`src/rtl/parallax_layers_if.sv`:
```
// Raster-position inputs and colour/frame outputs shared by the sync generator and parallax_layers.
interface parallax_layers_if;
  logic [9:0] hpos;
  logic [9:0] vpos;
  logic       display_on;
  logic       pause;
  logic [2:0] rgb;
  logic [7:0] frame;

  modport master (output hpos, vpos, display_on, pause, input rgb, frame);
  modport slave  (input hpos, vpos, display_on, pause, output rgb, frame);
endinterface

```
`src/rtl/parallax_layers.sv`:
```
// Star-field LFSR layers behind random-walk mountain silhouettes inside a square window.
// Build option: define PARALLAX_TWINKLE_EN to XOR star colours with frame[4:2].
module parallax_layers #(
  parameter int STAR_LAYERS  = 3,
  parameter int MOUNT_LAYERS = 2,
  parameter int WIN_BITS     = 8
) (
  input  logic              clk,
  input  logic              reset,
  parallax_layers_if.slave  bus
);

  localparam logic [9:0] WIN_SIZE = 10'(1 << WIN_BITS);

  function automatic logic [15:0] star_mask(int k);
    case (k)
      0:       return 16'hD008;
      1:       return 16'h6000;
      2:       return 16'h3802;
      default: return 16'h1C80;
    endcase
  endfunction

  function automatic logic [7:0] lfsr8_step(logic [7:0] l);
    return l[0] ? ((l >> 1) ^ 8'hB8) : (l >> 1);
  endfunction

  // Height walks up when the LFSR's outgoing bit is 1, down otherwise.
  function automatic logic [9:0] height_step(logic [9:0] h, logic up);
    return up ? h + 10'd1 : h - 10'd1;
  endfunction

  logic        w_win;
  logic [2:0]  w_twinkle;
  logic [2:0]  w_pix;
  logic [2:0]  r_rgb;
  logic [7:0]  r_frame;

  logic [15:0] r_star      [STAR_LAYERS];
  logic [15:0] w_star_next [STAR_LAYERS];
  logic [2:0]  w_star_col  [STAR_LAYERS];

  logic [7:0]  r_sh_l [MOUNT_LAYERS];
  logic [9:0]  r_sh_h [MOUNT_LAYERS];
  logic [7:0]  r_wk_l [MOUNT_LAYERS];
  logic [9:0]  r_wk_h [MOUNT_LAYERS];
  logic [MOUNT_LAYERS-1:0] w_cover;

  assign w_win     = (bus.hpos < WIN_SIZE) && (bus.vpos < WIN_SIZE);
  assign bus.rgb   = r_rgb;
  assign bus.frame = r_frame;

`ifdef PARALLAX_TWINKLE_EN
  assign w_twinkle = r_frame[4:2];
`else
  assign w_twinkle = 3'b000;
`endif

  // Layer k is (16-k) bits wide in a 16-bit slot; upper bits stay zero after reset.
  genvar gi;
  generate
    for (gi = 0; gi < STAR_LAYERS; gi++) begin : g_star
      localparam int         WID   = 16 - gi;
      localparam logic [9:0] HMASK = 10'((1 << gi) - 1);
      logic w_step;
      assign w_step = w_win && ((bus.hpos & HMASK) == 10'd0);
      assign w_star_next[gi] = !w_step        ? r_star[gi] :
                               r_star[gi][0]  ? ((r_star[gi] >> 1) ^ star_mask(gi)) :
                                                (r_star[gi] >> 1);
      assign w_star_col[gi]  = (&r_star[gi][WID-1:7]) ? (r_star[gi][2:0] ^ w_twinkle) : 3'b000;
    end
    for (gi = 0; gi < MOUNT_LAYERS; gi++) begin : g_cover
      assign w_cover[gi] = w_win && (r_wk_h[gi] < bus.vpos);
    end
  endgenerate

  always_comb begin
    w_pix = 3'b000;
    for (int k = 0; k < STAR_LAYERS; k++)
      w_pix = w_pix | w_star_col[k];
    for (int m = 0; m < MOUNT_LAYERS; m++)
      if (w_cover[m]) w_pix = 3'(2 * (m + 1));
  end

  always_ff @(posedge clk or negedge reset) begin
    if (!reset) begin
      for (int k = 0; k < STAR_LAYERS; k++)
        r_star[k] <= 16'((32'd1 << (16 - k)) - 32'd1);
    end else begin
      for (int k = 0; k < STAR_LAYERS; k++)
        r_star[k] <= w_star_next[k];
    end
  end

  // Shadow pair advances m+1 times on the first row below the window; each row's
  // working pair restarts from it at the right window edge.
  always_ff @(posedge clk or negedge reset) begin
    if (!reset) begin
      for (int m = 0; m < MOUNT_LAYERS; m++) begin
        r_sh_l[m] <= 8'h60;
        r_sh_h[m] <= 10'(200 - 20 * m);
        r_wk_l[m] <= 8'h60;
        r_wk_h[m] <= 10'(200 - 20 * m);
      end
    end else begin
      for (int m = 0; m < MOUNT_LAYERS; m++) begin
        if ((bus.vpos == WIN_SIZE) && (bus.hpos <= 10'(m)) && !bus.pause) begin
          r_sh_l[m] <= lfsr8_step(r_sh_l[m]);
          r_sh_h[m] <= height_step(r_sh_h[m], r_sh_l[m][0]);
        end
        if (bus.hpos == WIN_SIZE) begin
          r_wk_l[m] <= r_sh_l[m];
          r_wk_h[m] <= r_sh_h[m];
        end else if (w_win) begin
          r_wk_l[m] <= lfsr8_step(r_wk_l[m]);
          r_wk_h[m] <= height_step(r_wk_h[m], r_wk_l[m][0]);
        end
      end
    end
  end

  always_ff @(posedge clk or negedge reset) begin
    if (!reset) begin
      r_rgb   <= 3'b000;
      r_frame <= 8'd0;
    end else begin
      r_rgb <= (bus.display_on && w_win) ? w_pix : 3'b000;
      if ((bus.hpos == 10'd0) && (bus.vpos == 10'd0) && !bus.pause)
        r_frame <= r_frame + 8'd1;
    end
  end

endmodule

```
`src/flat_wrapper.sv`:
```
// flat-port wrapper written by rule: the top's interface ports become plain ports
module parallax_layers_flat 
#(
  parameter int STAR_LAYERS  = 3,
  parameter int MOUNT_LAYERS = 2,
  parameter int WIN_BITS     = 8
)
  (clk, reset, bus_hpos, bus_vpos, bus_display_on, bus_pause, bus_rgb, bus_frame);
  parallax_layers_if bus_i ();
  input  logic clk;
  input  logic reset;
  input wire logic [$bits(bus_i.hpos)-1:0] bus_hpos;
  input wire logic [$bits(bus_i.vpos)-1:0] bus_vpos;
  input wire logic [$bits(bus_i.display_on)-1:0] bus_display_on;
  input wire logic [$bits(bus_i.pause)-1:0] bus_pause;
  output wire logic [$bits(bus_i.rgb)-1:0] bus_rgb;
  output wire logic [$bits(bus_i.frame)-1:0] bus_frame;
  assign bus_i.hpos = bus_hpos;
  assign bus_i.vpos = bus_vpos;
  assign bus_i.display_on = bus_display_on;
  assign bus_i.pause = bus_pause;
  assign bus_rgb = bus_i.rgb;
  assign bus_frame = bus_i.frame;
  parallax_layers #(.STAR_LAYERS(STAR_LAYERS), .MOUNT_LAYERS(MOUNT_LAYERS), .WIN_BITS(WIN_BITS)) u_core (.clk(clk), .reset(reset), .bus(bus_i));
endmodule
```
`config.mk`:
```
export PLATFORM = ihp-sg13g2
export DESIGN_NAME = parallax_layers_flat
export DESIGN_NICKNAME = d
export VERILOG_FILES = /design/src/rtl/parallax_layers_if.sv /design/src/rtl/parallax_layers.sv /design/src/flat_wrapper.sv
export SDC_FILE = /design/constraint.sdc
export NUM_CORES = 1
export LEC_CHECK = 0
export BUFFER_PORTS_ARGS = -buffer_cell sg13g2_buf_2
export CORE_ASPECT_RATIO = 0.9
export CORE_MARGIN = 20
export CORE_UTILIZATION = 35
export CTS_CLUSTER_DIAMETER = 30
export CTS_CLUSTER_SIZE = 4
export DETAILED_ROUTE_END_ITERATION = 12
export PLACE_DENSITY = 0.53
export RECOVER_POWER = 50
export SLEW_MARGIN = 20
export SYNTH_ARGS = -nofsm -noshare
export SYNTH_HDL_FRONTEND = slang
export SYNTH_SLANG_ARGS = --single-unit
```
`constraint.sdc`:
```
create_clock -name clk -period 1.8 [get_ports clk]
set_clock_uncertainty 0.1 [all_clocks]
set_input_delay 0.27 -clock clk [delete_from_list [all_inputs] [get_ports clk]]
set_output_delay 0.27 -clock clk [all_outputs]
set_load 0.01 [all_outputs]
```
==> metrics.csv, run 1 <==
metric;value;unit
synth_comb_area_leader;simple AND/OR/NAND/NOR gates;
fin_crit_sh;83.4;%
cts_resized;0;
synth.area.mux_share;9.06;%
synth-seq-cells;128;
grt_pass1_wl;33.8;mm
whs_path_depth;4;
track_usage;5.75;%
die_w;234;microns
place_congestion;0.485;
cp_data_required_time;1940;ps
ys_warn_count;1;
hold_end;u_core.bus.rgb[0]$_DFF_PN0_;
violations;max-fanout violations;
start_util;35.9;%
cts-htree-levels;5;
setup_viol;0;
r2r-end;u_core.r_wk_h[9]$_DFFE_PN0P_;
cts_setup_buffers;0;
clk_pin_slew;20;ps
final_cells;773;
drt_first_pass_iters;5;
cap_violations;0;
dieHeight;214;microns
cp_slowest_cell;or4_1;
numCtsBuffers;49;
fin_area;0.0139;sq mm
areaGrowthSynthToFinish;17.3;%
dp_hpwl;16.1;mm
detail-route-antenna-nets;0;
status;finished, violations left;
critical_path.max_stage_delay;300;ps
hold_class;in -> reg;
leakage;1280;nW
regToRegStartpoint;u_core.r_wk_h[2]$_DFFE_PN1P_;
path_class;in -> reg;
fp-row-count;45;
cp_cell_sequence;buf_2 -> nor4_2 -> nand4_1 -> or4_1 -> nor3_1 -> buf_2 -> buf_8 -> nand2_1 -> xnor2_1;
arrival;1640;ps
overflow;0;
min_period;1500;ps
syn_inst;657;
slew_violations;0;
cts_tree;built;
post_drt_wl_per_cell;27.7;microns
reg2reg_slack;360;ps
nWellTaps;0;
drc_errors;0;
cts_buffer_depth;3;
synth_area;0.0118;sq mm
tightest_slew;389;ps
worstSetupStartpoint;bus_hpos[2];
die_area;0.0501;sq mm
viasPerCell;6.31;
crit_top_cell;buf_2;
drv_fanout;1;
drt_iter0_markers;286;
cts-hold-fix-buffers;0;
critPathCaptureType;flip-flop;
ys_seq_area_share;53.1;%
final_nets;799;
syn_avg_cell_area;18.0;sq um
ys_types;32;
antenna_found_initial;0;
core;0.0329;sq mm
cts-root-buf;buf_8;
grt_pass1_vias;5119;
synth_compound_area_share;10.2;%
dp.cells;724;
clk_latency;360;ps
r2r_cells;6;
synth-xor-area-share;6.26;%
relSlewSlack;84.5;%
n_antenna_cell;0;
ir_drop;8.07;mV
hold_viol;0;
grt_max_degree;17;
wl;21.4;mm
synth_fp_nets;681;
via_count;4877;
fmax;0.666;GHz
startpoint_type;primary input;
portBuffers;34;
fillers;1970;
rsz0062_at_grt;no;
hold_path.startpoint;bus_display_on;
cp_max_fo;6;
cts.sinks;128;
io_pins;35;
p_per_area;648;mW/mm^2
post_dp_cell_area;0.0124;sq mm
drive_above_1_share;12.4;%
synth_simple_gate_area_share;16.4;%
## worst max path at each step
stage / slack [ps] / endpoint / cells after the start
after floorplan: 310 / u_core.r_sh_l[8]$_DFFE_PN0P_ / 7
after global placement: -40 / u_core.r_sh_h[4]$_DFFE_PN1P_ / 9
after detailed placement: -90 / u_core.r_sh_h[2]$_DFFE_PN1P_ / 9
after CTS: 270 / u_core.r_sh_h[2]$_DFFE_PN1P_ / 9
after global routing: 210 / u_core.r_sh_h[2]$_DFFE_PN1P_ / 9
final: 300 / u_core.r_sh_h[2]$_DFFE_PN1P_ / 9
## layout make-up
cell class              instances  area [sq um]  share of cell area, %
clock buffers                  49          1500                   10.8
inverters                      42           229                   1.65
multi-input cells             445          4950                   35.7
flip-flops and latches        128          6270                   45.2
repair buffers                109           916                   6.61
## logic make-up after synthesis
logic type / after synthesis
flops: 128
mux: 59
xor+xnor: 51
buf+inv: 84
simple gates: 215
compound gates: 120
## worst max-delay path, delay by kind of cell
kind                      cells  cell delay (ps)
xor gates and xnor gates      1              100
and+or+nand+nor               5              930
buffers and inverters         3              350
## metrics by stage
step | TNS (ps) | total power, mW | utilization [%] | hold slack (ps) | setup WS, ps
finish | 0 | 8.99 | 42.2 | 89.2 | 299
global route | 0 | 9.31 | 42.2 | 82.0 | 211
CTS | 0 | 9.03 | 42.2 | 67.5 | 271
detailed placement | -1220 | 5.34 | 37.7 | 172 | -94.1
global placement | -271 | 5.31 | 37.7 | 174 | -43.0
floorplan | 0 | 5.10 | - | 160 | 305
## cell usage in the layout, fill, tap and decap left out, types with 13 or more instances in the layout
master / instances
inv_1: 42
a22oi_1: 32
nor2_1: 47
o21ai_1: 63
buf_2: 33
buf_16: 16
mux2_1: 59
nor3_1: 16
nand3_1: 14
xnor2_1: 29
buf_8: 36
dfrbpq_1: 128
xor2_1: 22
buf_1: 71
a21oi_1: 13
nand2_1: 59
## Yosys cell counts
cell type | n | area (sq um)
and2_1 | 8 | 72.6
xor2_1 | 22 | 319
a221oi_1 | 8 | 116
nand4_1 | 8 | 87.1
inv_1 | 42 | 229
nor2b_1 | 12 | 109
nand3_1 | 14 | 127
nor3_1 | 16 | 145
buf_1 | 28 | 203
buf_4 | 5 | 72.6
nor2_1 | 47 | 341
nand2b_1 | 9 | 81.6
nor4_2 | 5 | 109
xnor2_1 | 29 | 421
and3_1 | 2 | 25.4
nand2_1 | 59 | 428
nand3b_1 | 3 | 38.1
or3_1 | 2 | 25.4
a21oi_1 | 13 | 118
nor3_2 | 2 | 32.7
o21ai_1 | 63 | 572
mux2_1 | 59 | 1070
dfrbpq_1 | 128 | 6270
a22oi_1 | 32 | 347
a21o_1 | 4 | 50.8
buf_2 | 8 | 72.6
or2_1 | 10 | 90.7
nor4_1 | 8 | 87.1
or4_1 | 4 | 58.1
and4_1 | 3 | 43.5
nand2_2 | 3 | 32.7
buf_8 | 1 | 23.6
## registers in the layout, indices dropped and copies added, names as in the netlist
signal / count
u_core.r_wk_l: 16
u_core.r_star: 45
u_core.bus.rgb: 3
u_core.r_sh_h: 20
u_core.r_sh_l: 16
u_core.r_wk_h: 20
u_core.bus.frame: 8
## routing by layer
layer / global-route usage, % / vias up / wire [microns] / part of all wire, %
Metal1: - / 2594 / - / -
Metal2: 14.0 / 2206 / 11200 / 52
Metal3: 9.52 / 77 / 9650 / 45
Metal4: 0 / 0 / 565 / 2.6
Metal5: 0 / - / 0 / 0
## where the power goes
part	internal [mW]	switching, mW
logic	0.345	0.379
clock network	2.63	1.05
registers	4.37	0.215
total	7.34	1.65
(Power assumes the default switching activity.)
==> run 2: changes to the inputs <==
Settings changed: PLACE_DENSITY 0.53 to 0.55.
Clock period 1.8 ns to 1.3 ns, I/O delays scaled along.
==> run 2 against run 1 <==
Effect of this change: the run ends with max-fanout violations, negative setup slack unresolved; cell count is 11% higher; setup slack got worse by 330 ps; wire length up 4.8%; count of clock-buffer cells in the layout unchanged; clock power is 38% higher; total power up 40%; first-iteration DRC count down 22%; register-to-register slack worse by 320 ps.
==> metrics.csv, run 2 (synthesis results as in run 1) <==
metric;value;unit;change
n_antenna_cell;0;;unchanged
die_w;234;microns;unchanged
regToRegStartpoint;u_core.r_wk_h[10]$_DFFE_PN0P_;;
cts_buffer_depth;3;;unchanged
portBuffers;34;;unchanged
wl;22.4;mm;+4.8%
min_period;1330;ps;
post_drt_wl_per_cell;26.1;microns;-5.7%
dp_hpwl;16.8;mm;+3.8%
path_class;in -> reg;;
nWellTaps;0;;unchanged
place_congestion;0.484;;-0.27%
cp_max_fo;6;;unchanged
fmax;0.753;GHz;
core;0.0329;sq mm;unchanged
final_nets;885;;+11%
start_util;35.9;%;unchanged
drt_iter0_markers;222;;-22%
fin_crit_sh;102;%;
setup_tns;-141;ps;-141 ps
leakage;1230;nW;-3.9%
cap_violations;0;;unchanged
cts.sinks;128;;unchanged
reg2reg_slack;40;ps;-320 ps
hold_end;u_core.bus.frame[3]$_DFFE_PN0P_;;
startpoint_type;primary input;;
clk_pin_slew;20;ps;about the same
die_area;0.0501;sq mm;unchanged
fin_area;0.0150;sq mm;+7.9%
grt_pass1_vias;5527;;+8.0%
track_usage;5.96;%;+0.21 points
grt_pass1_wl;35.0;mm;+3.7%
wl_metal3;9.61;mm;-0.44%
setup_viol;12;;+12
multi_input_area;0.00507;sq mm;+2.5%
place_ws;-474;ps;-380 ps
grt_max_degree;17;;unchanged
cp_data_required_time;1440;ps;-500 ps
rsz0062_at_grt;yes;;
areaGrowthSynthToFinish;26.6;%;
hold_path.startpoint;bus_hpos[1];;
tightest_slew;272;ps;-117 ps
via_count;5237;;+7.4%
final_common_cell;buf_1;;
cts-root-buf;buf_8;;
wl_metal2;12.4;mm;+11%
worst_slack;-27.6;ps;-327 ps
numCtsBuffers;49;;unchanged
status;finished, violations left;;
drive_above_1_share;17.9;%;+5.5 points
cts_tree;built;;
cts-htree-levels;5;;unchanged
layout_common_cells;buf_1 (126), dfrbpq_1 (123), o21ai_1 (63), mux2_1 (59), nand2_1 (55);;
r2r-end;u_core.r_wk_h[19]$_DFFE_PN0P_;;
dp.cells;792;;+9.4%
slew_violations;0;;unchanged
ir_drop;9.20;mV;+14%
final_cells;859;;+11%
hold_viol;0;;unchanged
detail-route-antenna-nets;0;;unchanged
dieHeight;214;microns;unchanged
relSlewSlack;89.1;%;+4.7 points
whs_path_depth;6;;+2
whs;174;ps;+84.6 ps
fillers;1919;;-2.6%
r2r_cells;7;;+1
overflow;0;;unchanged
dr_wl_metal4;406;microns;-28%
fp-row-count;45;;unchanged
largest_registers;u_core.r_star x45, u_core.r_sh_h x20, u_core.r_wk_h x20;;
regArea;0.00628;sq mm;+0.14%
arrival;1470;ps;-170 ps
hold_class;in -> reg;;
drc_errors;0;;unchanged
violations;max-fanout violations, negative setup slack;;
viasPerCell;6.10;;-3.4%
p_per_area;841;mW/mm^2;+30%
antenna_found_initial;0;;unchanged
io_pins;35;;unchanged
largest_reg_flops;45;;unchanged
clk_latency;360;ps;about the same
regMostFlops;u_core.r_star;;
drt_first_pass_iters;4;;-1
post_dp_cell_area;0.0131;sq mm;+5.6%
drv_fanout;1;;unchanged
critPathCaptureType;flip-flop;;
[run 2: cell type report]
cell class / instances / share of cell area (%)
Timing Repair Buffer: 195 / 12.5
Multi-Input combinational cell: 445 / 33.9
Inverter: 42 / 1.53
Clock buffer: 49 / 10.1
Sequential cell: 128 / 42.0
[run 2: through the flow]
stage | power (mW) | utilization (%)
6_report | 12.6 | 45.5
3_5_place_dp | 7.47 | 39.7
2_1_floorplan | 7.06 | -
5_1_grt | 13.0 | 45.5
3_3_place_gp | 7.42 | 39.7
4_1_cts | 12.6 | 44.6
[run 2: routing by layer]
| layer | share of wire (%) | GRT usage (%) | vias up |
|---|---|---|---|
| Metal1 | - | - | 2777 |
| Metal2 | 55 | 14.8 | 2362 |
| Metal3 | 43 | 9.60 | 94 |
| Metal4 | 1.8 | 0 | 4 |
| Metal5 | 0.13 | 0 | - |
[run 2: worst max path at each step]
stage                start                       endpoint  slack [ps]
2_1_floorplan  bus_hpos[2]   u_core.r_sh_l[8]$_DFFE_PN0P_        -120
5_1_grt        bus_vpos[5]   u_core.r_sh_h[1]$_DFFE_PN0P_        -100
3_3_place_gp   bus_vpos[6]   u_core.r_sh_l[8]$_DFFE_PN0P_        -410
4_1_cts        bus_hpos[7]  u_core.r_sh_h[16]$_DFFE_PN1P_         -30
6_report       bus_hpos[2]   u_core.r_sh_h[1]$_DFFE_PN0P_         -30
3_5_place_dp   bus_vpos[6]  u_core.r_sh_h[16]$_DFFE_PN1P_        -470
[run 2: critical path: stages]
cell	delay [ps]
buf_16	60
nor4_2	220
nand4_1	140
or4_1	210
buf_8	90
buf_1	70
nor3_2	120
buf_8	120
buf_16	70
o21ai_1	60
xnor2_1	110
[run 2: timing repair]
action                                 4_1_cts  5_1_grt
setup endpoints to repair                   21       42
setup buffers                                7       12
pin swaps                                   10       19
endpoints found under the hold margin        3        0
resized for setup                            4       33
hold buffers                                 1        0
[run 2: report_power, final]
| group | switching, mW | internal [mW] | total [mW] |
|---|---|---|---|
| registers | 0.273 | 6.06 | 6.33 |
| logic | 0.588 | 0.563 | 1.15 |
| clock network | 1.45 | 3.64 | 5.09 |
| total | 2.31 | 10.3 | 12.6 |
==> run 3: changes to the inputs <==
Settings changed: CORE_ASPECT_RATIO 0.9 to 1.1.
==> run 3 against run 2 <==
Effect of this change: the flow still finishes with violations (max-fanout violations, negative setup slack); first-iteration DRC count decreased by 1.4%; critical path type unchanged; global-route usage grew 0.095 points; wire length fell by 0.39%; critical path depth down 2; sequential power rose by 0.9%; setup slack gained 25 ps; core utilization fell by 0.67 points; die area about the same; maximum frequency grew 1.9%; highest routed layer is now Metal4; hold slack got worse by 27 ps; largest power group unchanged; total power rose by 0.15%; critical endpoint is now u_core.r_sh_h[18]$_DFFE_PN0P_; count of clock-buffer cells in the layout did not move.
==> metrics.csv, run 3 (synthesis results as in run 1) <==
metric;value;unit;change
setup_tns;-2.27;ps;+139 ps
grt_max_degree;17;;unchanged
critical_path.max_stage_delay;260;ps;+40 ps
min_period;1300;ps;-25.3 ps
clock_power_share;40.6;%;about the same
cts.sinks;128;;unchanged
swShare;18.6;%;+0.16 points
seq_power_share;50.7;%;+0.3 points
drc_errors;0;;unchanged
leakage;1240;nW;+0.71%
rsz0062_at_grt;yes;;
cp_top_family;simple AND/OR/NAND/NOR gates;;
cts_buffer_depth;3;;unchanged
hold_viol;0;;unchanged
pwr-share-comb;8.7;%;-0.5 points
die_area;0.0501;sq mm;about the same
die_w;215;microns;-7.9%
final_nets;871;;-1.6%
regMostFlops;u_core.r_star;;
n_antenna_cell;0;;unchanged
detail-route-antenna-nets;0;;unchanged
cp_cell_sequence;buf_16 -> nor4_2 -> nand4_1 -> or4_1 -> nor4_2 -> buf_4 -> buf_2 -> nand2_2 -> xnor2_1;;
nWellTaps;0;;unchanged
ir_drop;16.1;mV;+75%
grt_pass1_wl;35.1;mm;+0.37%
tightest_slew;285;ps;+12.4 ps
switchingPower;2.34;mW;+1.0%
post_drt_wl_per_cell;26.4;microns;+1.3%
overflow;0;;unchanged
drt_iter0_markers;219;;-1.4%
whs;147;ps;-26.6 ps
arrival;1450;ps;-20 ps
fillers;1964;;+2.3%
cts-htree-levels;5;;unchanged
startpoint_type;primary input;;
viasPerCell;6.16;;+0.98%
numCtsBuffers;49;;unchanged
grt_pass1_vias;5464;;-1.1%
fp-row-count;50;;+11%
regArea;0.00629;sq mm;about the same
cp_data_required_time;1450;ps;about the same
largest_reg_flops;45;;unchanged
fin_crit_sh;100;%;-1.9 points
cts-root-buf;buf_8;;
layout_common_cells;dfrbpq_1 (120), buf_1 (111), o21ai_1 (63), mux2_1 (59), nand2_1 (56);;
start_util;35.8;%;-0.13 points
hold_class;in -> reg;;
dp_hpwl;16.7;mm;-0.48%
io_pins;35;;unchanged
drv_fanout;1;;unchanged
antenna_found_initial;0;;unchanged
drt_first_pass_iters;4;;unchanged
path_class;in -> reg;;
cp_max_fo;6;;unchanged
multi_input_area;0.00506;sq mm;-0.32%
core;0.0330;sq mm;+0.36%
via_count;5202;;-0.67%
final_common_cell;dfrbpq_1;;
areaGrowthSynthToFinish;25.2;%;
cap_violations;0;;unchanged
p_per_area;851;mW/mm^2;+1.3%
portBuffers;34;;unchanged
cts_tree;built;;
violations;max-fanout violations, negative setup slack;;
place_ws;-387;ps;+86.9 ps
crit_top_cell;nor4_2;;
crit_buf_inv;3;;-2
status;finished, violations left;;
cp_slowest_cell;or4_1;;
clk_latency;380;ps;+20 ps
track_usage;6.06;%;+0.095 points
dieHeight;233;microns;+8.6%
wl;22.3;mm;-0.39%
worst_slack;-2.27;ps;+25.3 ps
p_int;10.3;mW;about the same
drive_above_1_share;18.2;%;+0.30 points
relSlewSlack;88.6;%;-0.49 points
fmax;0.768;GHz;+1.9%
clk_pin_slew;20;ps;about the same
largest_registers;u_core.r_star x45, u_core.r_sh_h x20, u_core.r_wk_h x20;;
report.power.total;12.6;mW;+0.15%
place_congestion;0.472;;-2.5%
critPathCaptureType;flip-flop;;
slew_violations;0;;unchanged
setup_viol;1;;-11
==> run 3: cell count changes in the layout (fill, tap and decap cells not counted), sizes merged <==
cell	delta
buf	-14
==> run 3: metrics by stage <==
| stage | area [sq um] | util [%] | cells |
|---|---|---|---|
| 6_report | 14800 | 44.8 | 845 |
| 4_1_cts | 14600 | 44.1 | 834 |
| 5_1_grt | 14800 | 44.8 | 845 |
| 3_3_place_gp | 13000 | 39.5 | 784 |
| 2_1_floorplan | 11900 | - | 657 |
| 3_5_place_dp | 13000 | 39.5 | 784 |
==> run 3: power groups by stage <==
stage | sequential (mW) | clock, mW | combinational, mW
after floorplan | 6.26 | 0 | 0.799
after global placement | 6.38 | 0 | 1.04
after detailed placement | 6.40 | 0 | 1.07
after CTS | 6.36 | 5.17 | 1.08
after global routing | 6.44 | 5.40 | 1.23
final | 6.39 | 5.11 | 1.10
==> run 3: final timing paths <==
check / from / end / slack [ps] / cells past startpoint
setup / recovery: bus_vpos[2] / u_core.r_sh_h[18]$_DFFE_PN0P_ / -2 / 9
hold / removal: bus_hpos[8] / u_core.bus.frame[1]$_DFFE_PN0P_ / 150 / 6
setup reg to reg: u_core.r_wk_h[2]$_DFFE_PN1P_ / u_core.r_wk_h[9]$_DFFE_PN0P_ / 50 / 7
hold reg to reg: u_core.r_sh_h[9]$_DFFE_PN0P_ / u_core.r_sh_h[9]$_DFFE_PN0P_ / 190 / 1
max in group asynchronous: reset / u_core.r_sh_h[15]$_DFFE_PN0P_ / 410 / 3
min in group asynchronous: reset / u_core.r_wk_h[9]$_DFFE_PN0P_ / 270 / 2
==> run 3: area by class of cell <==
class                           instances  area share (%)
Sequential cell                       128            42.5
Timing Repair Buffer                  181            11.6
Multi-Input combinational cell        445            34.2
Clock buffer                           49            10.2
Inverter                               42            1.55
==> run 3: timing repair <==
action,CTS,global route
endpoints found under the setup margin,2,35
gates resized for setup,0,31
hold buffers,1,0
setup buffers,0,11
pin swaps,4,17
endpoints found under the hold margin,3,0
==> run 3: per-layer routing <==
metal   part of all wire (%)  vias to the layer above  wire (microns)  track usage, %
Metal3                    43                       46            9670            9.70
Metal5                     0                        -               0               0
Metal2                    56                     2407           12400            15.0
Metal1                     -                     2749               -               -
Metal4                  0.96                        0             214          0.0696
==> run 3: tightest hold or removal path: stages <==
cell     delay, ps
buf_2           80
nor3_2          60
nand2_1         80
nor2_2          60
nand2_1         50
xnor2_1         50
